The PDK used here is ASAP7 with modified .lib files: the timing, capacitance and power values were changed, while the .lef, .gds and wire RC files are unchanged. All results below are for the modified .lib, and differ from what the original PDK gives.

$ cat src/rtl/hex_scan_ctrl.sv
// hex_scan_ctrl: multiplexed 8-digit hex display scanner with a four-phase digit-write port.
// Ports:
//   clk_i      system clock, rising edge
//   rst_i      asynchronous active-high reset
//   wr_req_i   digit-write request (four-phase handshake)
//   wr_idx_i   target digit 0..7
//   wr_data_i  hex value to store
//   wr_ack_o   one-cycle write acknowledge
//   en_i       per-digit enable mask
//   an_o       active-low anode selects
//   seg_o      active-low segments {g,f,e,d,c,b,a}
//   frame_o    one-cycle pulse when the scan wraps from digit 7 to digit 0
// Optional build macro LZ_BLANK_EN: blank leading-zero digits (digit 0 always shown).
module hex_scan_ctrl #(
    parameter int DIV = 4
) (
    input  logic       clk_i,
    input  logic       rst_i,
    input  logic       wr_req_i,
    input  logic [2:0] wr_idx_i,
    input  logic [3:0] wr_data_i,
    output logic       wr_ack_o,
    input  logic [7:0] en_i,
    output logic [7:0] an_o,
    output logic [6:0] seg_o,
    output logic       frame_o
);
    typedef enum logic [1:0] {IDLE, ACK, WAIT_LOW} state_t;
    localparam logic [15:0] LAST = 16'(DIV - 1);
    localparam logic [6:0] SEG_LUT [16] = '{
        7'h40, 7'h79, 7'h24, 7'h30, 7'h19, 7'h12, 7'h02, 7'h78,
        7'h00, 7'h10, 7'h08, 7'h03, 7'h46, 7'h21, 7'h06, 7'h0E
    };
    state_t      state, state_nxt;
    logic [15:0] cnt;
    logic [2:0]  idx;
    logic [3:0]  regs [8];
    logic        wrap;
    logic        wr_en;
    logic        show;
    assign wrap = cnt == LAST;
    always_ff @(posedge clk_i or posedge rst_i) begin
        if (rst_i) begin
            cnt     <= '0;
            idx     <= '0;
            frame_o <= 1'b0;
        end else begin
            cnt     <= wrap ? '0 : cnt + 16'd1;
            idx     <= wrap ? idx + 3'd1 : idx;
            frame_o <= wrap && idx == 3'd7;
        end
    end
    always_ff @(posedge clk_i or posedge rst_i) begin
        if (rst_i) begin
            for (int i = 0; i < 8; i++) regs[i] <= '0;
        end else if (wr_en) begin
            regs[wr_idx_i] <= wr_data_i;
        end
    end
    always_ff @(posedge clk_i or posedge rst_i) begin
        if (rst_i) state <= IDLE;
        else state <= state_nxt;
    end
    always_comb begin
        state_nxt = state;
        wr_en     = 1'b0;
        wr_ack_o  = 1'b0;
        case (state)
            IDLE: begin
                wr_en     = wr_req_i;
                state_nxt = wr_req_i ? ACK : IDLE;
            end
            ACK: begin
                wr_ack_o  = 1'b1;
                state_nxt = WAIT_LOW;
            end
            WAIT_LOW: state_nxt = wr_req_i ? WAIT_LOW : IDLE;
            default:  state_nxt = IDLE;
        endcase
    end
`ifdef LZ_BLANK_EN
    // tail[n] is set when any of regs[n..7] is non-zero
    logic [7:0] tail;
    logic       acc;
    always_comb begin
        acc  = 1'b0;
        tail = '0;
        for (int n = 7; n >= 0; n--) begin
            acc     = acc | (regs[n] != 4'd0);
            tail[n] = acc;
        end
    end
    assign show = en_i[idx] && (idx == 3'd0 || tail[idx]);
`else
    assign show = en_i[idx];
`endif
    // cnt==0 is the guard cycle: everything dark while the anode switches
    assign an_o  = (cnt != '0 && show) ? ~(8'b1 << idx) : 8'hFF;
    assign seg_o = (cnt != '0) ? SEG_LUT[regs[idx]] : 7'h7F;
endmodule
$ cat config.mk
export PLATFORM = asap7
export DESIGN_NAME = hex_scan_ctrl
export DESIGN_NICKNAME = d
export VERILOG_FILES = /design/src/rtl/hex_scan_ctrl.sv
export SDC_FILE = /design/constraint.sdc
export NUM_CORES = 1
export LEC_CHECK = 0
export CAP_MARGIN = 30
export CORE_MARGIN = 1
export CORE_UTILIZATION = 65
export CORNER = TC
export CTS_CLUSTER_SIZE = 30
export DETAILED_ROUTE_END_ITERATION = 8
export DONT_BUFFER_PORTS = 1
export PLACE_DENSITY = 0.84
export SYNTH_ARGS = -nofsm -noshare
export SYNTH_HDL_FRONTEND = slang
export SYNTH_SLANG_ARGS = --single-unit
export TC_NLDM_LIB_FILES = /design/modified/asap7sc7p5t_AO_RVT_TT_nldm_211120.lib /design/modified/asap7sc7p5t_INVBUF_RVT_TT_nldm_220122.lib /design/modified/asap7sc7p5t_OA_RVT_TT_nldm_211120.lib /design/modified/asap7sc7p5t_SIMPLE_RVT_TT_nldm_211120.lib /design/modified/asap7sc7p5t_SEQ_RVT_TT_nldm_220123.lib
$ cat constraint.sdc
# times in ps, capacitances in fF
create_clock -name clk_i -period 840 [get_ports clk_i]
set_clock_uncertainty 10 [all_clocks]
set_input_delay 168 -clock clk_i [delete_from_list [all_inputs] [get_ports clk_i]]
set_output_delay 168 -clock clk_i [all_outputs]
set_load 2 [all_outputs]
$ cat asap7_excerpts/config.mk
# Excerpt of asap7/config.mk
# A value set with ?= is a default, which the design's own settings replace.
export DONT_USE_CELLS          = *x1p*_ASAP7* *xp*_ASAP7*
export DONT_USE_CELLS          += SDF* ICG*
export PLACE_DENSITY ?= 0.60
export MIN_ROUTING_LAYER       ?= M2
export MIN_CLK_ROUTING_LAYER   ?= M4
export MAX_ROUTING_LAYER       ?= M7
$ cat asap7_excerpts/tech.lef
# Excerpt of asap7/lef/asap7_tech_1x_201209.lef
LAYER M2
  TYPE ROUTING ;
  DIRECTION HORIZONTAL ;
  WIDTH 0.018 ;
  PITCH 0.045 0.036 ;
END M2
LAYER M3
  TYPE ROUTING ;
  DIRECTION VERTICAL ;
  PITCH 0.036 ;
  WIDTH 0.018 ;
END M3
LAYER M4
  TYPE ROUTING ;
  DIRECTION HORIZONTAL ;
  PITCH 0.048 ;
  WIDTH 0.024 ;
END M4
LAYER M5
  TYPE ROUTING ;
  DIRECTION VERTICAL ;
  PITCH 0.048 ;
  WIDTH 0.024 ;
END M5
LAYER M6
  TYPE ROUTING ;
  DIRECTION HORIZONTAL ;
  PITCH 0.064 ;
  WIDTH 0.032 ;
END M6
LAYER M7
  TYPE ROUTING ;
  DIRECTION VERTICAL ;
  PITCH 0.064 ;
  WIDTH 0.032 ;
  TYPE ROUTING ;
  DIRECTION VERTICAL ;
END M7
# Excerpt of asap7/lef/asap7sc7p5t_28_R_1x_220121a.lef
SITE asap7sc7p5t
  CLASS CORE ;
  SIZE 0.054 BY 0.270 ;
END asap7sc7p5t
$ cat asap7_excerpts/setRC.tcl
# Excerpt of asap7/setRC.tcl
# kohm/um and fF/um, for estimates until the routed wires are extracted.
set_layer_rc -layer M2 -resistance 4.62311E-02 -capacitance 1.84542E-01
set_layer_rc -layer M3 -resistance 3.63251E-02 -capacitance 1.53955E-01
set_layer_rc -layer M4 -resistance 2.03083E-02 -capacitance 1.89434E-01
set_layer_rc -layer M5 -resistance 1.93005E-02 -capacitance 1.71593E-01
set_layer_rc -layer M6 -resistance 1.18619E-02 -capacitance 1.76146E-01
set_layer_rc -layer M7 -resistance 1.25311E-02 -capacitance 1.47030E-01
set_wire_rc -signal -resistance 3.23151E-02 -capacitance 1.73323E-01
set_wire_rc -clock -resistance 5.13971E-02 -capacitance 1.44549E-01
$ cat asap7_excerpts/modified/cells.lib
/* Modified .lib (not the original ASAP7 values) */
/* An excerpt, not the whole library; the values are the modified ones that the flow read. Cells:
   for some kinds of gate, the type with the most total area after synthesis (run 1). It also covers
   part of the worst setup path after layout (run 1). Some of that path's arcs have their delay
   table, with only the index points near the path's slews and loads. Where several tables fit an
   arc's edges, the slowest sets its delay; tables that set no delay on this path are left out. The
   other tables are samples, cut to their first index points. Units and nominal conditions, the same
   in each file, are given once. Other cells, attributes and tables are omitted. */
/* /design/modified/asap7sc7p5t_AO_RVT_TT_nldm_211120.lib (modified) */
library (asap7sc7p5t_AO_RVT_TT_nldm_211120) {
  delay_model : table_lookup;
  capacitive_load_unit (1,ff);
  leakage_power_unit : "1pW";
  time_unit : "1ps";
  voltage_unit : "1V";
  nom_voltage : 0.7;
  lu_table_template (delay_template_7x7_x1) {
    variable_1 : input_net_transition;
    variable_2 : total_output_net_capacitance;
  }
  cell (AO21x1_ASAP7_75t_R) {
    area : 0.08748;
    leakage_power () {
      value : 89.7864;
    }
    pin (Y) {
      direction : output;
      function : "(A1 * A2) + (B)";
      timing () {
        related_pin : "A1";
        timing_sense : positive_unate;
        timing_type : combinational;
        cell_rise (delay_template_7x7_x1) {
          index_1 ("5, 10, 20");
          index_2 ("0.72, 1.44, 2.88");
          values ( \
            "15.8188, 18.9236, 24.5654", \
            "16.8699, 19.9732, 25.6098", \
            "18.8007, 21.9073, 27.5553" \
          );
        }
      }
    }
    pin (A1) {
      direction : input;
      capacitance : 0.650549;
    }
    pin (A2) {
      direction : input;
      capacitance : 0.666923;
    }
    pin (B) {
      direction : input;
      capacitance : 0.667762;
    }
  }
}
/* /design/modified/asap7sc7p5t_INVBUF_RVT_TT_nldm_220122.lib (modified) */
library (asap7sc7p5t_INVBUF_RVT_TT_nldm_211120) {
  lu_table_template (delay_template_7x7_x1) {
    variable_1 : input_net_transition;
    variable_2 : total_output_net_capacitance;
  }
  cell (BUFx2_ASAP7_75t_R) {
    area : 0.0729;
    leakage_power () {
      value : 171.897;
    }
    pin (Y) {
      direction : output;
      function : "A";
      timing () {
        related_pin : "A";
        timing_sense : positive_unate;
        timing_type : combinational;
        cell_rise (delay_template_7x7_x1) {
          index_1 ("5, 10");
          index_2 ("1.44, 2.88");
          values ( \
            "20.2241, 24.1837", \
            "22.3471, 26.2235" \
          );
        }
      }
    }
    pin (A) {
      direction : input;
      capacitance : 0.747991;
    }
  }
  cell (INVx1_ASAP7_75t_R) {
    area : 0.04374;
    leakage_power () {
      value : 43.9966;
    }
    pin (Y) {
      direction : output;
      function : "!A";
      timing () {
        related_pin : "A";
        timing_sense : negative_unate;
        timing_type : combinational;
        cell_fall (delay_template_7x7_x1) {
          index_1 ("80, 160");
          index_2 ("5.76, 11.52, 23.04");
          values ( \
            "50.4425, 72.7987, 112.519", \
            "68.1893, 98.5782, 143.905" \
          );
        }
      }
    }
    pin (A) {
      direction : input;
      capacitance : 0.830704;
    }
  }
}
/* /design/modified/asap7sc7p5t_OA_RVT_TT_nldm_211120.lib (modified) */
library (asap7sc7p5t_OA_RVT_TT_nldm_211120) {
  lu_table_template (delay_template_7x7_x1) {
    variable_1 : input_net_transition;
    variable_2 : total_output_net_capacitance;
  }
  power_lut_template (power_template_7x7_x1) {
    variable_1 : input_transition_time;
    variable_2 : total_output_net_capacitance;
  }
  cell (OA211x2_ASAP7_75t_R) {
    area : 0.11664;
    pin (Y) {
      direction : output;
      function : "(A1 * B * C) + (A2 * B * C)";
      timing () {
        related_pin : "C";
        timing_sense : positive_unate;
        timing_type : combinational;
        when : "(A1 * A2 * B)";
        cell_fall (delay_template_7x7_x1) {
          index_1 ("40, 80, 160, 320");
          index_2 ("1.44, 2.88, 5.76");
          values ( \
            "64.2085, 69.4563, 77.7762", \
            "82.6778, 88.011, 96.3457", \
            "111.584, 117.513, 126.672", \
            "152.762, 159.817, 169.982" \
          );
        }
      }
    }
    pin (A1) {
      direction : input;
      capacitance : 0.527139;
    }
    pin (A2) {
      direction : input;
      capacitance : 0.558261;
    }
    pin (B) {
      direction : input;
      capacitance : 0.425317;
    }
    pin (C) {
      direction : input;
      capacitance : 0.43681;
    }
  }
  cell (OA21x2_ASAP7_75t_R) {
    area : 0.10206;
    leakage_power () {
      value : 145.814;
    }
    pin (Y) {
      direction : output;
      function : "(A1 * B) + (A2 * B)";
      timing () {
        related_pin : "A2";
        timing_sense : positive_unate;
        timing_type : combinational;
        cell_fall (delay_template_7x7_x1) {
          index_1 ("10, 20");
          index_2 ("1.44, 2.88");
          values ( \
            "32.3955, 36.8647", \
            "36.4598, 40.9273" \
          );
        }
      }
      internal_power () {
        related_pin : "B";
        when : "(!A1 * A2)";
        rise_power (power_template_7x7_x1) {
          index_1 ("5, 10, 20");
          index_2 ("1.44, 2.88, 5.76");
          values ( \
            "0.236852, 0.248298, 0.259911", \
            "0.231803, 0.242903, 0.254813", \
            "0.226096, 0.231236, 0.24417" \
          );
        }
      }
    }
    pin (A1) {
      direction : input;
      capacitance : 0.599059;
    }
    pin (A2) {
      direction : input;
      capacitance : 0.631682;
    }
    pin (B) {
      direction : input;
      capacitance : 0.618466;
    }
  }
}
/* /design/modified/asap7sc7p5t_SIMPLE_RVT_TT_nldm_211120.lib (modified) */
library (asap7sc7p5t_SIMPLE_RVT_TT_nldm_211120) {
  lu_table_template (delay_template_7x7_x1) {
    variable_1 : input_net_transition;
    variable_2 : total_output_net_capacitance;
  }
  power_lut_template (power_template_7x7_x1) {
    variable_1 : input_transition_time;
    variable_2 : total_output_net_capacitance;
  }
  cell (AND4x1_ASAP7_75t_R) {
    area : 0.10206;
    leakage_power () {
      value : 60.8043;
    }
    pin (Y) {
      direction : output;
      function : "(A * B * C * D)";
      timing () {
        related_pin : "A";
        timing_sense : positive_unate;
        timing_type : combinational;
        cell_rise (delay_template_7x7_x1) {
          index_1 ("5, 10, 20");
          index_2 ("0.72, 1.44");
          values ( \
            "22.4538, 25.9707", \
            "23.4161, 26.9632", \
            "25.6441, 29.1573" \
          );
        }
      }
    }
    pin (A) {
      direction : input;
      capacitance : 0.677867;
    }
    pin (B) {
      direction : input;
      capacitance : 0.629874;
    }
    pin (C) {
      direction : input;
      capacitance : 0.626207;
    }
    pin (D) {
      direction : input;
      capacitance : 0.647268;
    }
  }
  cell (MAJx2_ASAP7_75t_R) {
    area : 0.13122;
    leakage_power () {
      value : 259.566;
    }
    pin (Y) {
      direction : output;
      function : "(A * B) + (A * C) + (B * C)";
      timing () {
        related_pin : "A";
        timing_sense : positive_unate;
        timing_type : combinational;
        cell_rise (delay_template_7x7_x1) {
          index_1 ("5, 10, 20");
          index_2 ("1.44, 2.88, 5.76");
          values ( \
            "24.2052, 28.5004, 35.7932", \
            "25.8529, 30.1395, 37.432", \
            "29.4659, 33.7358, 41.0274" \
          );
        }
      }
    }
    pin (A) {
      direction : input;
      capacitance : 0.639451;
    }
    pin (B) {
      direction : input;
      capacitance : 1.20665;
    }
    pin (C) {
      direction : input;
      capacitance : 1.02614;
    }
  }
  cell (NAND2x1_ASAP7_75t_R) {
    area : 0.08748;
    leakage_power () {
      value : 94.8849;
    }
    pin (Y) {
      direction : output;
      function : "(!A) + (!B)";
      timing () {
        related_pin : "A";
        timing_sense : negative_unate;
        timing_type : combinational;
        cell_rise (delay_template_7x7_x1) {
          index_1 ("5, 10");
          index_2 ("0.72, 1.44, 2.88");
          values ( \
            "9.85825, 12.6742, 18.1667", \
            "11.4879, 14.3963, 19.8704" \
          );
        }
      }
      internal_power () {
        related_pin : "B";
        rise_power (power_template_7x7_x1) {
          index_1 ("5, 10, 20");
          index_2 ("0.72, 1.44, 2.88");
          values ( \
            "0.296659, 0.30846, 0.318018", \
            "0.284989, 0.294234, 0.304929", \
            "0.273443, 0.280478, 0.291135" \
          );
        }
      }
    }
    pin (A) {
      direction : input;
      capacitance : 1.19812;
    }
    pin (B) {
      direction : input;
      capacitance : 1.1983;
    }
  }
  cell (NOR3x1_ASAP7_75t_R) {
    area : 0.16038;
    leakage_power () {
      value : 76.8225;
    }
    pin (Y) {
      direction : output;
      function : "(!A * !B * !C)";
      timing () {
        related_pin : "A";
        timing_sense : negative_unate;
        timing_type : combinational;
        cell_rise (delay_template_7x7_x1) {
          index_1 ("5, 10");
          index_2 ("0.72, 1.44, 2.88");
          values ( \
            "7.14741, 9.47786, 14.0047", \
            "8.19788, 10.5929, 15.0861" \
          );
        }
      }
    }
    pin (A) {
      direction : input;
      capacitance : 1.40795;
    }
    pin (B) {
      direction : input;
      capacitance : 1.36768;
    }
    pin (C) {
      direction : input;
      capacitance : 1.32166;
    }
  }
  cell (OR3x1_ASAP7_75t_R) {
    area : 0.08748;
    leakage_power () {
      value : 107.677;
    }
    pin (Y) {
      direction : output;
      function : "(A) + (B) + (C)";
    }
    pin (A) {
      direction : input;
      capacitance : 0.745301;
    }
    pin (B) {
      direction : input;
      capacitance : 0.696858;
    }
    pin (C) {
      direction : input;
      capacitance : 0.697218;
    }
  }
  cell (OR4x1_ASAP7_75t_R) {
    area : 0.10206;
    pin (Y) {
      direction : output;
      function : "(A) + (B) + (C) + (D)";
      timing () {
        related_pin : "D";
        timing_sense : positive_unate;
        timing_type : combinational;
        cell_fall (delay_template_7x7_x1) {
          index_1 ("5, 10, 20, 40");
          index_2 ("0.72, 1.44, 2.88, 5.76");
          values ( \
            "47.6762, 52.9682, 61.5468, 75.9099", \
            "48.99, 54.2656, 62.8429, 77.2109", \
            "51.4137, 56.7165, 65.2929, 79.6518", \
            "55.8496, 61.1369, 69.6699, 84.0243" \
          );
        }
      }
    }
    pin (A) {
      direction : input;
      capacitance : 0.751181;
    }
    pin (B) {
      direction : input;
      capacitance : 0.695337;
    }
    pin (C) {
      direction : input;
      capacitance : 0.690199;
    }
    pin (D) {
      direction : input;
      capacitance : 0.714712;
    }
  }
  cell (TIEHIx1_ASAP7_75t_R) {
    area : 0.04374;
    leakage_power () {
      value : 0.543636;
    }
    pin (H) {
      direction : output;
      function : "1";
    }
  }
  cell (XOR2x2_ASAP7_75t_R) {
    area : 0.16038;
    leakage_power () {
      value : 160.328;
    }
    pin (Y) {
      direction : output;
      function : "(A * !B) + (!A * B)";
      timing () {
        related_pin : "A";
        timing_sense : positive_unate;
        timing_type : combinational;
        when : "!B";
        cell_rise (delay_template_7x7_x1) {
          index_1 ("5, 10");
          index_2 ("1.44, 2.88, 5.76");
          values ( \
            "23.5173, 27.5057, 34.3412", \
            "24.7488, 28.7345, 35.5699" \
          );
        }
      }
    }
    pin (A) {
      direction : input;
      capacitance : 1.04055;
    }
    pin (B) {
      direction : input;
      capacitance : 1.0984;
    }
  }
}
/* /design/modified/asap7sc7p5t_SEQ_RVT_TT_nldm_220123.lib (modified) */
library (asap7sc7p5t_SEQ_RVT_TT_nldm_220123) {
  lu_table_template (delay_template_7x7) {
    variable_1 : input_net_transition;
    variable_2 : total_output_net_capacitance;
  }
  power_lut_template (passive_power_template_7x1) {
    variable_1 : input_transition_time;
  }
  cell (DFFASRHQNx1_ASAP7_75t_R) {
    area : 0.37908;
    leakage_power () {
      value : 288.555;
    }
    pin (QN) {
      direction : output;
      function : "IQN";
      timing () {
        related_pin : "CLK";
        timing_sense : non_unate;
        timing_type : rising_edge;
        cell_rise (delay_template_7x7) {
          index_1 ("20, 40, 80");
          index_2 ("2.88, 5.76, 11.52");
          values ( \
            "66.5892, 79.9871, 103.071", \
            "71.8846, 85.2863, 108.347", \
            "79.392, 92.7936, 115.871" \
          );
        }
      }
    }
    pin (CLK) {
      direction : input;
      capacitance : 0.694349;
      internal_power () {
        when : "(!D * !RESETN * !SETN * !QN)";
        rise_power (passive_power_template_7x1) {
          index_1 ("5, 10, 20");
          values ( \
            "0.296386, 0.29316, 0.287743" \
          );
        }
      }
    }
    pin (D) {
      direction : input;
      capacitance : 0.842519;
    }
    pin (RESETN) {
      direction : input;
      capacitance : 1.10968;
    }
    pin (SETN) {
      direction : input;
      capacitance : 1.61918;
    }
    ff (IQN,IQNN) {
      clear : "!SETN";
      clocked_on : "CLK";
      next_state : "!D";
      preset : "!RESETN";
    }
  }
}
(results with the modified .lib)
* Yosys cells after proc, flatten, opt, wreduce, memory -nomap -nowiden
Memories as Yosys holds them, arrays and structs flattened.
Index checks and enable logic that the tools add are counted.
** Word-level totals
- Register bits :: 54
- ROM bits :: 112
- Bits of input ports :: 18
- Output and inout bits :: 17
- Logic and storage cells :: 52
- Memories kept :: 1
** Memories
- (no name shown) :: words 16, width 7, rd ports 1, clocked after memory_dff 0, wr ports 0, line 99 : assign seg_o = (cnt != '0) ? SEG_LUT[regs[idx]] : 7'h7F;
** Cells by class
- $add $sub $neg :: 2
- Magnitude comparators :: 5
- Eq/ne operators :: 4
- Shift-type cells :: 1
- Muxes and demuxes :: 18
- Bitwise logic cells :: 4
- Reductions and logical operators :: 5
** Operators with widths (count)
- bitwise mux 32 bit :: 1
- 2-to-1 mux 7 bit :: 3
- adder 16 x 1 -> 16 bit (second input constant) :: 1
- == test 16 x 2 -> 1 bit (second input constant) :: 1
- 2-to-1 mux 16 bit :: 1
- nonzero test 16 bit :: 1
- binary-select mux 4 bit (select 3 bit) :: 1
- demux 4 bit (select 3 bit) :: 1
- 2-to-1 mux 4 bit :: 3
- >= comparator 4 bit (second input constant) :: 2
- 2-to-1 mux 8 bit :: 1
- inverter 3 -> 4 bit :: 2
- inverter 8 bit :: 1
- left shift 1 x 3 -> 8 bit (first input constant) :: 1
- case mux 2 bit (3 select lines) :: 1
- >= comparator 5 bit (second input constant) :: 1
- inverter 4 -> 5 bit :: 1
- less-than comparator 3 x 4 -> 1 bit (second input constant) :: 1
- less-than comparator 4 x 1 -> 1 bit (second input constant) :: 1
- 2-to-1 mux 1 bit :: 4
- adder 3 x 1 -> 3 bit (second input constant) :: 1
- binary-select mux 1 bit (select 3 bit) :: 1
- == test 3 bit (second input constant) :: 1
- logical AND 1 bit :: 3
- 4 further kinds :: 4

* Logic depth before layout (Yosys ltp)
Gate-level depths: netlist (run 1).
- Depth in word-level cells :: 9
- Gate-level depth with buffers :: 8
- Mapped depth without buffers :: 6

* Worst setup path after synthesis (run 1)
No wires, ideal clock.
- Path kind :: register to output
- From :: register idx[1]
- To :: output port seg_o[3]
- Data arrival time :: 408.6 ps
- Data required time :: 662.0 ps
- Setup slack :: 253.4 ps
- Cell stages (with the launch flop) :: 8
- Path buffers :: 2
- Cell sequence :: DFFASRHQNx1 > BUFx2 > BUFx2 > OA211x2 > OR3x1 > OA211x2 > OA21x2 > OR4x1
** On the way
- Word-level cells in the longest chain between the ends :: 9
** Ends and longest elaborated chain
- start: declaration :: line 36 : logic [2:0] idx;
- start signal: assignment :: line 49 : idx <= wrap ? idx + 3'd1 : idx;
- inverter 3 -> 4 bit (not written as such) :: line 99
- binary-select mux 4 bit (select 3 bit) :: line 99
- 2-to-1 mux 4 bit (not written as such) (2 in series) :: line 99
- inverter 4 -> 5 bit (not written as such) :: line 99
- memory read (16 x 7 bit)
- 2-to-1 mux 7 bit (not written as such) (2 in series) :: line 99
- 2-to-1 mux 7 bit :: line 99
- end: declaration :: line 25 : output logic [6:0] seg_o,
No other way between the ends. The select of a mux whose other input is x is not followed.

* Final worst setup path (run 1)
- From :: register idx[0]
- To :: output port seg_o[3]
The elaborated chain is that of the path after synthesis.

* The excerpt's cells in the synthesized netlist (run 1)
** Cells by type
- DFFASRHQNx1 :: count 54, area 20.470 um^2
- NAND2x1 :: count 58, area 5.074 um^2
- OA21x2 :: count 33, area 3.368 um^2
- OA211x2 :: count 22, area 2.566 um^2
- OR3x1 :: count 21, area 1.837 um^2
- XOR2x2 :: count 10, area 1.604 um^2
- BUFx2 :: count 18, area 1.312 um^2
- INVx1 :: count 28, area 1.225 um^2
- AND4x1 :: count 10, area 1.021 um^2
- OR4x1 :: count 7, area 0.714 um^2
- AO21x1 :: count 4, area 0.350 um^2
- NOR3x1 :: count 2, area 0.321 um^2
- MAJx2 :: count 1, area 0.131 um^2
- TIEHIx1 :: count 1, area 0.044 um^2
- other types (17) :: count 52, area 5.890 um^2
- all cells :: count 321, area 45.927 um^2

* Slew, load and delay along the final worst setup path (run 1)
With extracted wires. A load is pins plus wire; the timer also models wire resistance, so a delay can differ from the table's value at that load.
** Launch
- Path kind :: register to output
- Launch clock arrival :: 81.2 ps
** Arc by arc
- DFFASRHQNx1 :: timing arc CLK -> QN, edges rise -> rise, wire delay to the input 0.0 ps, input transition 74.0 ps, load capacitance 11.12 fF, cell delay 112.7 ps
- INVx1 :: timing arc A -> Y, edges rise -> fall, wire delay to the input 0.5 ps, input transition 107.0 ps, load capacitance 11.23 fF, cell delay 79.4 ps
- OA211x2 :: timing arc C -> Y, edges fall -> fall, wire delay to the input 2.4 ps, input transition 105.6 ps, load capacitance 0.77 fF, cell delay 89.4 ps
- OR3x1 :: timing arc C -> Y, edges fall -> fall, wire delay to the input 0.1 ps, input transition 20.1 ps, load capacitance 3.50 fF, cell delay 55.7 ps
- OA211x2 :: timing arc C -> Y, edges fall -> fall, wire delay to the input 0.1 ps, input transition 42.7 ps, load capacitance 1.35 fF, cell delay 65.1 ps
- OA21x2 :: timing arc A2 -> Y, edges fall -> fall, wire delay to the input 0.1 ps, input transition 19.4 ps, load capacitance 0.81 fF, cell delay 34.3 ps
- OR4x1 :: timing arc D -> Y, edges fall -> fall, wire delay to the input 0.1 ps, input transition 12.1 ps, load capacitance 2.17 fF, cell delay 59.0 ps
** End of the path
- Data arrival time :: 580.1 ps
- Data required time :: 662.0 ps
- Setup slack :: 81.9 ps

(results with the modified .lib)
==> key figures, run 1 <==
Run status
  • Status: finished, final reports clean

Floorplan
  • Die Area: 108.3 um2
  • Die height: 10.41 um
  • Die Wd: 10.41 um
  • Ports: 35
  • FP Rows: 30
  • Initial Util: 67.74%
  • CORE AREA: 67.80 um2

Clock tree
  • Clock Tree Buf Depth: 2
  • Worst-skew pair later-pin latency: 82 ps
  • # clock sinks: 54
  • Post-CTS Setup Inserts: 0
  • CTS Buf Count: 5
  • CTS Hold Buffers Added: 0
  • Clock-pin slew on the worst setup and hold paths: 76 ps
  • Post-cts sizing count: 0
  • CTS tree: built
  • H-tree levels: 2
  • Root Buffer: BUFx2

Cells and area
  • FILL cells: 341
  • Non-filler cells, final: 428
  • Seq. cell area: 20.47 um2
  • Util after Layout: 74.00%
  • Most frequent cells in the layout: NAND2x1 (58), DFFASRHQNx1 (54), TIEHIx1 (54), OA21x2 (33), INVx1 (27)
  • Layout Nets: 385
  • Area grow syn2layout: 9.238%
  • Most common cell after layout, fill and taps aside: NAND2x1
  • Share of cells above drive strength 1: 27.72%
  • Area of the multi-input gates: 22.88 um2
  • Diodes inserted: 0

Synthesis
  • Post-synth ARST share: 100.0%
  • Ys flop type: DFFASRHQNx1
  • Cell variety after synth: 31
  • YS warnings: 1
  • Mapped Area: 45.93 um2
  • Cells after Synth: 321
  • Sequential element share of the synthesized area: 44.57%
  • Synthesized flop and latch total: 54
  • Mean Syn Cell Area: 0.1431 um2

Power and ir drop
  • Leakage power: 0.03160 uW
  • VDD IR-drop max: 0.001803 V
  • Total power: 326.1 uW
  • Combinational share of power: 45.6%
  • Seq pwr share: 39.6%
  • Clock network power share: 14.9%
  • PD cells: 6500 nW/um2
  • Sw Ratio: 34.15%
  • Sw power: 111.4 uW
  • Total internal power: 214.7 uW

Timing
  • Final Setup Violations: 0
  • Slew Viols, Final: 0
  • Max-slew headroom: 51.95%
  • RSZ-0062 raised after global routing: false
  • Part of the cycle the worst path needs: 90.25%
  • PnR worst setup slack: 81.92 ps
  • Worst Tran Pin Value: 153.8 ps
  • Post-route minimum period: 758.1 ps
  • FMAX: 1.319 GHz
  • Fin Setup TNS: 0 ps
  • Final Hold Viols: 0

Global routing
  • Number of global-route vias before repair: 2629
  • First-pass GRT wire length: 1255 um
  • Grt total ovfl: 0
  • Overall global routing resource usage: 8.733%
  • Largest net degree at the start of global routing: 30

Critical path
  • CP bufs+invs: 1
  • Critical path endpoint category: output port
  • R2r startpoint: cnt[0]
  • FF-to-FF path depth: 6
  • Critical Path Slowest Stage Cell: DFFASRHQNx1
  • R2R Setup Slk: 321 ps
  • R2R Path End: cnt[15]
  • Critical Path, Cell by Cell: INVx1 -> OA211x2 -> OR3x1 -> OA211x2 -> OA21x2 -> OR4x1
  • Top Family by Delay on Critical Path: compound AO/OA/AOI/OAI gates
  • Critical Path AT: 580 ps
  • Crit path largest cell delay: 113 ps
  • Worst EP required: 662 ps
  • Crit-path max FO: 16
  • Startpoint types: flop
  • Worst path most repeated cell: OA211x2
  • Worst setup path class: flop to output port

Flow run
  • Max_cap viols: 0

Routing
  • DRC Markers: 0
  • Per-cell routed wire length: 1.829 um
  • Vias per cell: 7.185
  • Via count: 3075
  • Total wire length: 783 um
  • Antenna-violating nets left: 0
  • Iter 0 DRT Violations: 100
  • TritonRoute pass-1 iters: 4

Placement
  • Buffers on Ports: 0
  • Worst slack, placed: 185.0 ps
  • DP Cell Count: 420
  • Placer Congestion: 0.5513
  • DP HPWL: 596 um

Hold path
  • HP Start: state[1]
  • Hold endpoint: state[0]
  • HP Class: flop to flop
  • Hold Crit Depth: 1
[flip-flops by register name (all words and copies together) (netlist names)]
signal and count:
regs 32, cnt 16, idx 3, state 2, frame_o 1
[worst reg2reg max path: stages (launching register included)]
cell and delay [ps]:
DFFASRHQNx1 100, OR5x2 95, OR4x2 76, OR3x2 60, OR3x2 62, OR4x1 59
XOR2x2 39
[power groups by stage]
stage                     Clock, uW  Combinational (uW)  Sequential (uW)
after detailed placement          0                 148              132
after global routing           50.5                 153              130
final                          48.6                 149              129
after floorplan                   0                 141              129
after global placement            0                 145              131
after CTS                      48.6                 149              129
[area by class of cell]
type / count / area share [%]
multi-input combinational: 220 / 45.60
inverter: 28 / 2.470
tap: 60 / 3.487
clock buffer: 7 / 1.104
timing repair buffer: 4 / 1.686
tie: 54 / 4.708
sequential: 54 / 40.80
clock inverter: 1 / 0.1453
[layer usage]
| layer | vias to the layer above | wire length (um) | track usage [%] |
|---|---|---|---|
| M1 | 1150 | - | - |
| M2 | 1693 | 285 | 21.87 |
| M3 | 217 | 378 | 16.56 |
| M4 | 15 | 103 | 2.550 |
| M5 | 0 | 15 | 1.998 |
| M6 | 0 | 0 | 0 |
| M7 | - | 0 | 0 |
[worst max path at each step]
stage               startpoint        to  slack (ps)  cells past startpoint
floorplan               idx[1]  seg_o[3]         253                      7
global placement        idx[0]  seg_o[3]         187                      6
detailed placement      idx[0]  seg_o[3]         185                      6
CTS                     idx[0]  seg_o[3]          85                      6
global route            idx[0]  seg_o[3]          67                      6
finish                  idx[0]  seg_o[3]          82                      6
[through the flow]
stage | area [um2] | hold slack [ps]
after floorplan | 48.25 | 53.91
after global routing | 50.17 | 58.72
after global placement | 48.93 | 55.98
after detailed placement | 49.54 | 57.88
final | 50.17 | 56.08
after CTS | 50.17 | 56.42
[synthesized netlist by cell type (2+ instances only)]
| library cell | count | area share, % |
|---|---|---|
| OR3x2 | 2 | 0.44 |
| AO32x1 | 2 | 0.51 |
| AO21x1 | 4 | 0.76 |
| AND4x1 | 10 | 2.2 |
| OR4x1 | 7 | 1.6 |
| BUFx2 | 18 | 2.9 |
| OAI21x1 | 4 | 1.0 |
| NOR2x1 | 3 | 0.57 |
| AND2x2 | 10 | 1.9 |
| OR2x2 | 3 | 0.57 |
| AO221x1 | 2 | 0.63 |
| OA211x2 | 22 | 5.6 |
| XNOR2x2 | 5 | 1.7 |
| XOR2x2 | 10 | 3.5 |
| AOI211x1 | 2 | 0.76 |
| AND5x1 | 2 | 0.51 |
| NAND2x1 | 58 | 11 |
| OR5x1 | 4 | 1.0 |
| NOR3x1 | 2 | 0.70 |
| OA21x2 | 33 | 7.3 |
| OR3x1 | 21 | 4.0 |
| INVx1 | 28 | 2.7 |
| DFFASRHQNx1 | 54 | 45 |
| AND3x1 | 8 | 1.5 |
[kinds of logic after synthesis]
| kind of cell | Yosys count | share of synthesized area, % |
|---|---|---|
| other cells | 1 | 0.09524 |
| simple gates | 132 | 26.60 |
| buf+inv | 46 | 5.524 |
| compound gates | 72 | 17.68 |
| xor+xnor | 15 | 5.238 |
| flops | 54 | 44.57 |
| fa+ha+maj | 1 | 0.2857 |
Note: power is estimated with default switching activity, not from simulation.
==> inputs of run 2 (changes only) <==
Settings changed: CELL_PAD_IN_SITES_DETAIL_PLACEMENT set to 0, CELL_PAD_IN_SITES_GLOBAL_PLACEMENT set to 2, CORE_UTILIZATION 65 to 46.
(results with the modified .lib)
==> run 2 against run 1 <==
Against the previous run: cell area shrank 0.20%; utilization decreased by 22 points; clock-buffer cell count decreased by 2; worst setup slack got worse by 4.8 ps; hold slack worse by 2.8 ps; non-clock buffer count is 2 lower; via count shrank 1.5%; combinational power barely moved; register-to-register slack about the same; sequential power is essentially flat; global-route usage is 1.5 points lower.
==> key figures, run 2 (synthesis gave the netlist of run 1 again) <==
Routing
  • WL M2: 347 um (+22%)
  • Routed wl M3: 424 um (+12%)
  • Via count: 3030 (-1.5%)
  • TritonRoute pass-1 iters: 3 (-1)
  • Per-cell routed wire length: 1.943 um (+6.2%)
  • Vias per cell: 6.918 (-3.7%)
  • Iter 0 DRT Violations: 89 (-11%)
  • DRC Markers: 0 (unchanged)
  • M4 WL: 57 um (-45%)
  • Total wire length: 851 um (+8.7%)
  • Antenna-violating nets left: 0 (unchanged)

Cells and area
  • Area grow syn2layout: 9.016%
  • Layout Nets: 383 (-0.52%)
  • Diodes inserted: 0 (unchanged)
  • Largest regs: regs: 32 flops, cnt: 16 flops, idx: 3 flops
  • Most common cell after layout, fill and taps aside: NAND2x1
  • Share of cells above drive strength 1: 27.32% (-0.39 points)
  • Max FFs per register: 32 (unchanged)
  • Most flops, register: regs
  • Most frequent cells in the layout: NAND2x1 (58), DFFASRHQNx1 (54), TIEHIx1 (54), OA21x2 (33), INVx1 (27)
  • FILL cells: 537 (+57%)

Timing
  • Post-route minimum period: 762.9 ps (+4.796 ps)
  • FMAX: 1.311 GHz (-0.63%)
  • Final Setup Violations: 0 (unchanged)
  • PnR worst setup slack: 77.12 ps (-4.796 ps)
  • Worst Tran Pin Value: 251.7 ps (+97.98 ps)
  • Part of the cycle the worst path needs: 90.82% (+0.57 points)
  • RSZ-0062 raised after global routing: false
  • Max-slew headroom: 21.33% (-31 points)
  • Fin Setup TNS: 0 ps (unchanged)
  • Slew Viols, Final: 0 (unchanged)
  • Final Hold Viols: 0 (unchanged)

Placement
  • Placer Congestion: 0.5277 (-4.3%)
  • DP HPWL: 632.7 um (+6.2%)
  • Worst slack, placed: 183.1 ps (-1.912 ps)
  • Buffers on Ports: 0 (unchanged)

Floorplan
  • CORE AREA: 96.58 um2 (+42%)
  • Die height: 11.99 um (+15%)
  • Initial Util: 47.55% (-20 points)
  • Die Area: 143.8 um2 (+33%)
  • Ports: 35 (unchanged)
  • Die Wd: 11.99 um (+15%)
  • FP Rows: 36 (+20%)

Global routing
  • Grt total ovfl: 0 (unchanged)
  • Grt peak-use layer: M2
  • First-pass GRT wire length: 1392 um (+11%)
  • Number of global-route vias before repair: 2737 (+4.1%)
  • M4 GRT Util: 1.846% (-0.70 points)
  • M2 Usage GRT: 17.17% (-4.7 points)
  • Overall global routing resource usage: 7.229% (-1.5 points)
  • GR Util M3: 14.45% (-2.1 points)
  • Largest net degree at the start of global routing: 30 (unchanged)

Run status
  • Status: finished, final reports clean

Critical path
  • Critical path endpoint category: output port
  • Critical Path AT: 585 ps (+5 ps)
  • Worst setup path class: flop to output port
  • Worst EP required: 662 ps (about the same)
  • Crit-path max FO: 16 (unchanged)
  • Startpoint types: flop

Clock tree
  • Worst-skew pair later-pin latency: 86 ps (+4 ps)
  • Root Buffer: BUFx2
  • Clock Tree Buf Depth: 2 (unchanged)
  • Post-cts sizing count: 0 (unchanged)
  • CTS Buf Count: 5 (unchanged)
  • Post-CTS Setup Inserts: 0 (unchanged)
  • CTS Hold Buffers Added: 0 (unchanged)
  • # clock sinks: 54 (unchanged)
  • Clock-pin slew on the worst setup and hold paths: 82 ps (+6 ps)
  • H-tree levels: 2 (unchanged)
  • CTS tree: built

Power and ir drop
  • VDD IR-drop max: 0.002256 V (+25%)
  • Leakage power: 0.03008 uW (-4.8%)
  • PD cells: 6490 nW/um2 (-0.15%)

Hold path
  • HP Class: flop to flop

Flow run
  • Max_cap viols: 0 (unchanged)
-- run 2: cell count changes in the layout (fill, tap and decap cells not counted) --
cell,previous run,this run
INVx4,0,1
BUFx24,1,0
BUFx8,1,0
BUFx2,6,5
BUFx3,1,2
CKINVDCx5p33,0,1
BUFx6f,1,0
BUFx4f,1,0
-- run 2: report_power, final --
group,internal (uW),switching [uW],total [uW]
Combinational,90.0,57.6,148
Clock,13.7,35.8,49.5
Sequential,107,21.1,128
-- run 2: path summary, 6_finish.rpt --
kind / start / endpoint / slack, ps / cells after the start
worst max-delay path: idx[0] / seg_o[3] / 77 / 6
worst min-delay path: state[1] / state[0] / 53 / 1
worst max register to register: cnt[0] / cnt[15] / 320 / 6
worst min register to register: state[1] / state[0] / 53 / 1
max in group asynchronous: rst_i / cnt[1] / 587 / 2
min in group asynchronous: rst_i / regs[17] / 84 / 1
-- run 2: per-stage QoR --
step / instances / utilization (%) / area, um2 / hold WS [ps] / total power, uW
floorplan: 374 / - / 48.25 / 53.91 / 269.1
global placement: 430 / 50.97 / 49.22 / 54.38 / 278.0
detailed placement: 430 / 50.97 / 49.22 / 55.80 / 278.5
CTS: 438 / 51.84 / 50.07 / 54.12 / 326.2
global route: 438 / 51.84 / 50.07 / 57.79 / 335.8
finish: 438 / 51.84 / 50.07 / 53.27 / 324.9
-- run 2: metal layers --
layer	up-vias	part of all wire (%)
M7	-	0
M1	1146	-
M3	145	50
M4	29	6.7
M5	0	2.7
M2	1710	41
M6	0	0
-- run 2: critical path, cell delays in order (launching register included) --
cell and delay, ps:
DFFASRHQNx1 113, INVx1 80, OA211x2 90, OR3x1 56, OA211x2 65, OA21x2 34
OR4x1 59
-- run 2: cell type report --
type,count,area [um2],share of cell area [%]
Clock buffer,5,0.3645,0.7280
Clock inverter,3,0.4811,0.9610
Sequential cell,54,20.47,40.89
Timing Repair Buffer,2,0.1750,0.3494
Multi-Input combinational cell,220,22.88,45.69
Tie cell,54,2.362,4.718
Tap cell,72,2.100,4.193
Inverter,28,1.239,2.475
==> inputs of run 3 (changes only) <==
Settings changed: CELL_PAD_IN_SITES_DETAIL_PLACEMENT 0 to 1, CELL_PAD_IN_SITES_GLOBAL_PLACEMENT 2 to 1, CORE_UTILIZATION 46 to 55, PLACE_DENSITY 0.84 to 0.85.
(results with the modified .lib)
==> run 3 against run 2 <==
Against the previous run: die area shrank 14%; cell area shrank 0.79%; flip-flop and latch count is the same; first-iteration DRC count grew 20%; worst setup slack lost 5.3 ps; fmax shrank 0.70%; clock-buffer cell count grew 1; critical path type unchanged; critical endpoint unchanged; largest cell class unchanged.
==> key figures, run 3 (synthesis gave the netlist of run 1 again) <==
Run status
  • Status: finished, final reports clean

Floorplan
  • Initial Util: 56.82% (+9.3 points)
  • Die Wd: 11.14 um (-7.1%)
  • FP Rows: 33 (-8.3%)
  • Die height: 11.14 um (-7.1%)
  • Die Area: 124.1 um2 (-14%)
  • Ports: 35 (unchanged)
  • CORE AREA: 80.83 um2 (-16%)

Flow run
  • Max_cap viols: 0 (unchanged)

Cells and area
  • Share of cells above drive strength 1: 27.12% (-0.20 points)
  • Finished Cell Area: 49.67 um2 (-0.79%)
  • Most frequent cells in the layout: NAND2x1 (58), DFFASRHQNx1 (54), TIEHIx1 (54), OA21x2 (33), INVx1 (27)
  • Util after Layout: 61.45% (+9.6 points)
  • Most flops, register: regs
  • Most common cell after layout, fill and taps aside: NAND2x1
  • Layout Nets: 383 (unchanged)
  • Diodes inserted: 0 (unchanged)
  • Non-filler cells, final: 431 (-1.6%)
  • Largest regs: regs: 32 flops, cnt: 16 flops, idx: 3 flops
  • Max FFs per register: 32 (unchanged)
  • Area grow syn2layout: 8.159%

Timing
  • Final Setup Violations: 0 (unchanged)
  • Max-slew headroom: 19.91% (-1.4 points)
  • RSZ-0062 raised after global routing: false
  • Slew Viols, Final: 0 (unchanged)
  • Part of the cycle the worst path needs: 91.45% (+0.64 points)
  • Final Hold Viols: 0 (unchanged)
  • Post-route minimum period: 768.2 ps (+5.342 ps)
  • FMAX: 1.302 GHz (-0.70%)
  • Fin Setup TNS: 0 ps (unchanged)
  • Worst Tran Pin Value: 256.3 ps (+4.526 ps)

Clock tree
  • CTS Hold Buffers Added: 0 (unchanged)
  • Post-CTS Setup Inserts: 0 (unchanged)
  • H-tree levels: 2 (unchanged)
  • # clock sinks: 54 (unchanged)
  • Clock Tree Buf Depth: 2 (unchanged)
  • Clock-pin slew on the worst setup and hold paths: 75 ps (-6 ps)
  • Root Buffer: BUFx2
  • Post-cts sizing count: 0 (unchanged)
  • Worst-skew pair later-pin latency: 83 ps (-3 ps)
  • CTS Buf Count: 5 (unchanged)
  • CTS tree: built

Routing
  • M4 WL: 64 um (+12%)
  • Antenna-violating nets left: 0 (unchanged)
  • WL M2: 340 um (-2.0%)
  • Vias per cell: 7.148 (+3.3%)
  • Iter 0 DRT Violations: 107 (+20%)
  • Routed wl M3: 438 um (+3.3%)
  • TritonRoute pass-1 iters: 3 (unchanged)
  • Per-cell routed wire length: 2.012 um (+3.5%)
  • DRC Markers: 0 (unchanged)
  • Via count: 3081 (+1.7%)
  • Total wire length: 867 um (+1.9%)

Critical path
  • Critical Path AT: 590 ps (+5 ps)
  • FF-to-FF path depth: 6 (unchanged)
  • Worst EP required: 662 ps (about the same)
  • Worst setup path class: flop to output port
  • Startpoint types: flop
  • Crit-path max FO: 16 (unchanged)
  • Critical path endpoint category: output port

Global routing
  • Grt total ovfl: 0 (unchanged)
  • Number of global-route vias before repair: 2883 (+5.3%)
  • First-pass GRT wire length: 1406 um (+1.0%)
  • Largest net degree at the start of global routing: 47 (+57%)
  • Overall global routing resource usage: 8.767% (+1.5 points)

Placement
  • Placer Congestion: 0.5408 (+2.5%)
  • Post-placement cell area: 49.11 um2 (-0.24%)
  • DP HPWL: 658.4 um (+4.1%)
  • Buffers on Ports: 0 (unchanged)
  • DP Cell Count: 424 (-1.4%)

Power and ir drop
  • PD cells: 6532 nW/um2 (+0.64%)
  • VDD IR-drop max: 0.002092 V (-7.3%)
  • Leakage power: 0.03033 uW (+0.82%)

Hold path
  • HP Class: primary input to async pin
-- run 3: worst paths after layout --
kind / start / end / slack [ps]
worst max-delay path: idx[0] / seg_o[3] / 72
worst min-delay path: rst_i / cnt[12] / 54
worst max register to register: cnt[0] / cnt[15] / 315
worst min register to register: state[1] / state[0] / 56
max in group asynchronous: rst_i / regs[28] / 603
min in group clk_i: state[1] / state[0] / 56
-- run 3: area by class of cell --
cell class | count | area (um2)
clock buffers | 6 | 0.4811
clock inverters | 1 | 0.08748
fillers | 611 | 31.16
inverters | 28 | 1.239
multi-input cells | 220 | 22.88
flip-flops and latches | 54 | 20.47
well taps | 66 | 1.925
tie cells | 54 | 2.362
repair buffers | 2 | 0.2333
-- run 3: report_power, final --
part	leakage [uW]	switching, uW	total (uW)	internal (uW)
sequential	0.00944	21.6	128	107
clock	0.000690	32.4	47.3	15.0
combinational	0.0202	58.8	149	90.0
-- run 3: worst max-delay path, stage by stage, from the launching register on --
cell         delay (ps)
DFFASRHQNx1         113
INVx1                84
OA211x2              91
OR3x1                57
OA211x2              66
OA21x2               35
OR4x1                60
-- run 3: stage by stage --
stage / hold WS [ps] / total power (uW) / setup WS [ps]
2_1_floorplan: 53.91 / 269.1 / 253.4
3_3_place_gp: 56.09 / 277.5 / 184.7
3_5_place_dp: 57.29 / 279.9 / 178.2
4_1_cts: 54.71 / 325.2 / 76.24
5_1_grt: 51.67 / 334.2 / 53.74
6_report: 54.08 / 324.5 / 71.78
-- run 3: metal layers --
| metal | vias to the layer above | GRT usage (%) | share of wire [%] |
|---|---|---|---|
| M3 | 136 | 17.74 | 51 |
| M5 | 0 | 2.035 | 2.7 |
| M4 | 24 | 1.894 | 7.4 |
| M6 | 0 | 0 | 0 |
| M2 | 1776 | 21.06 | 39 |
| M1 | 1145 | - | - |
| M7 | - | 0 | 0 |
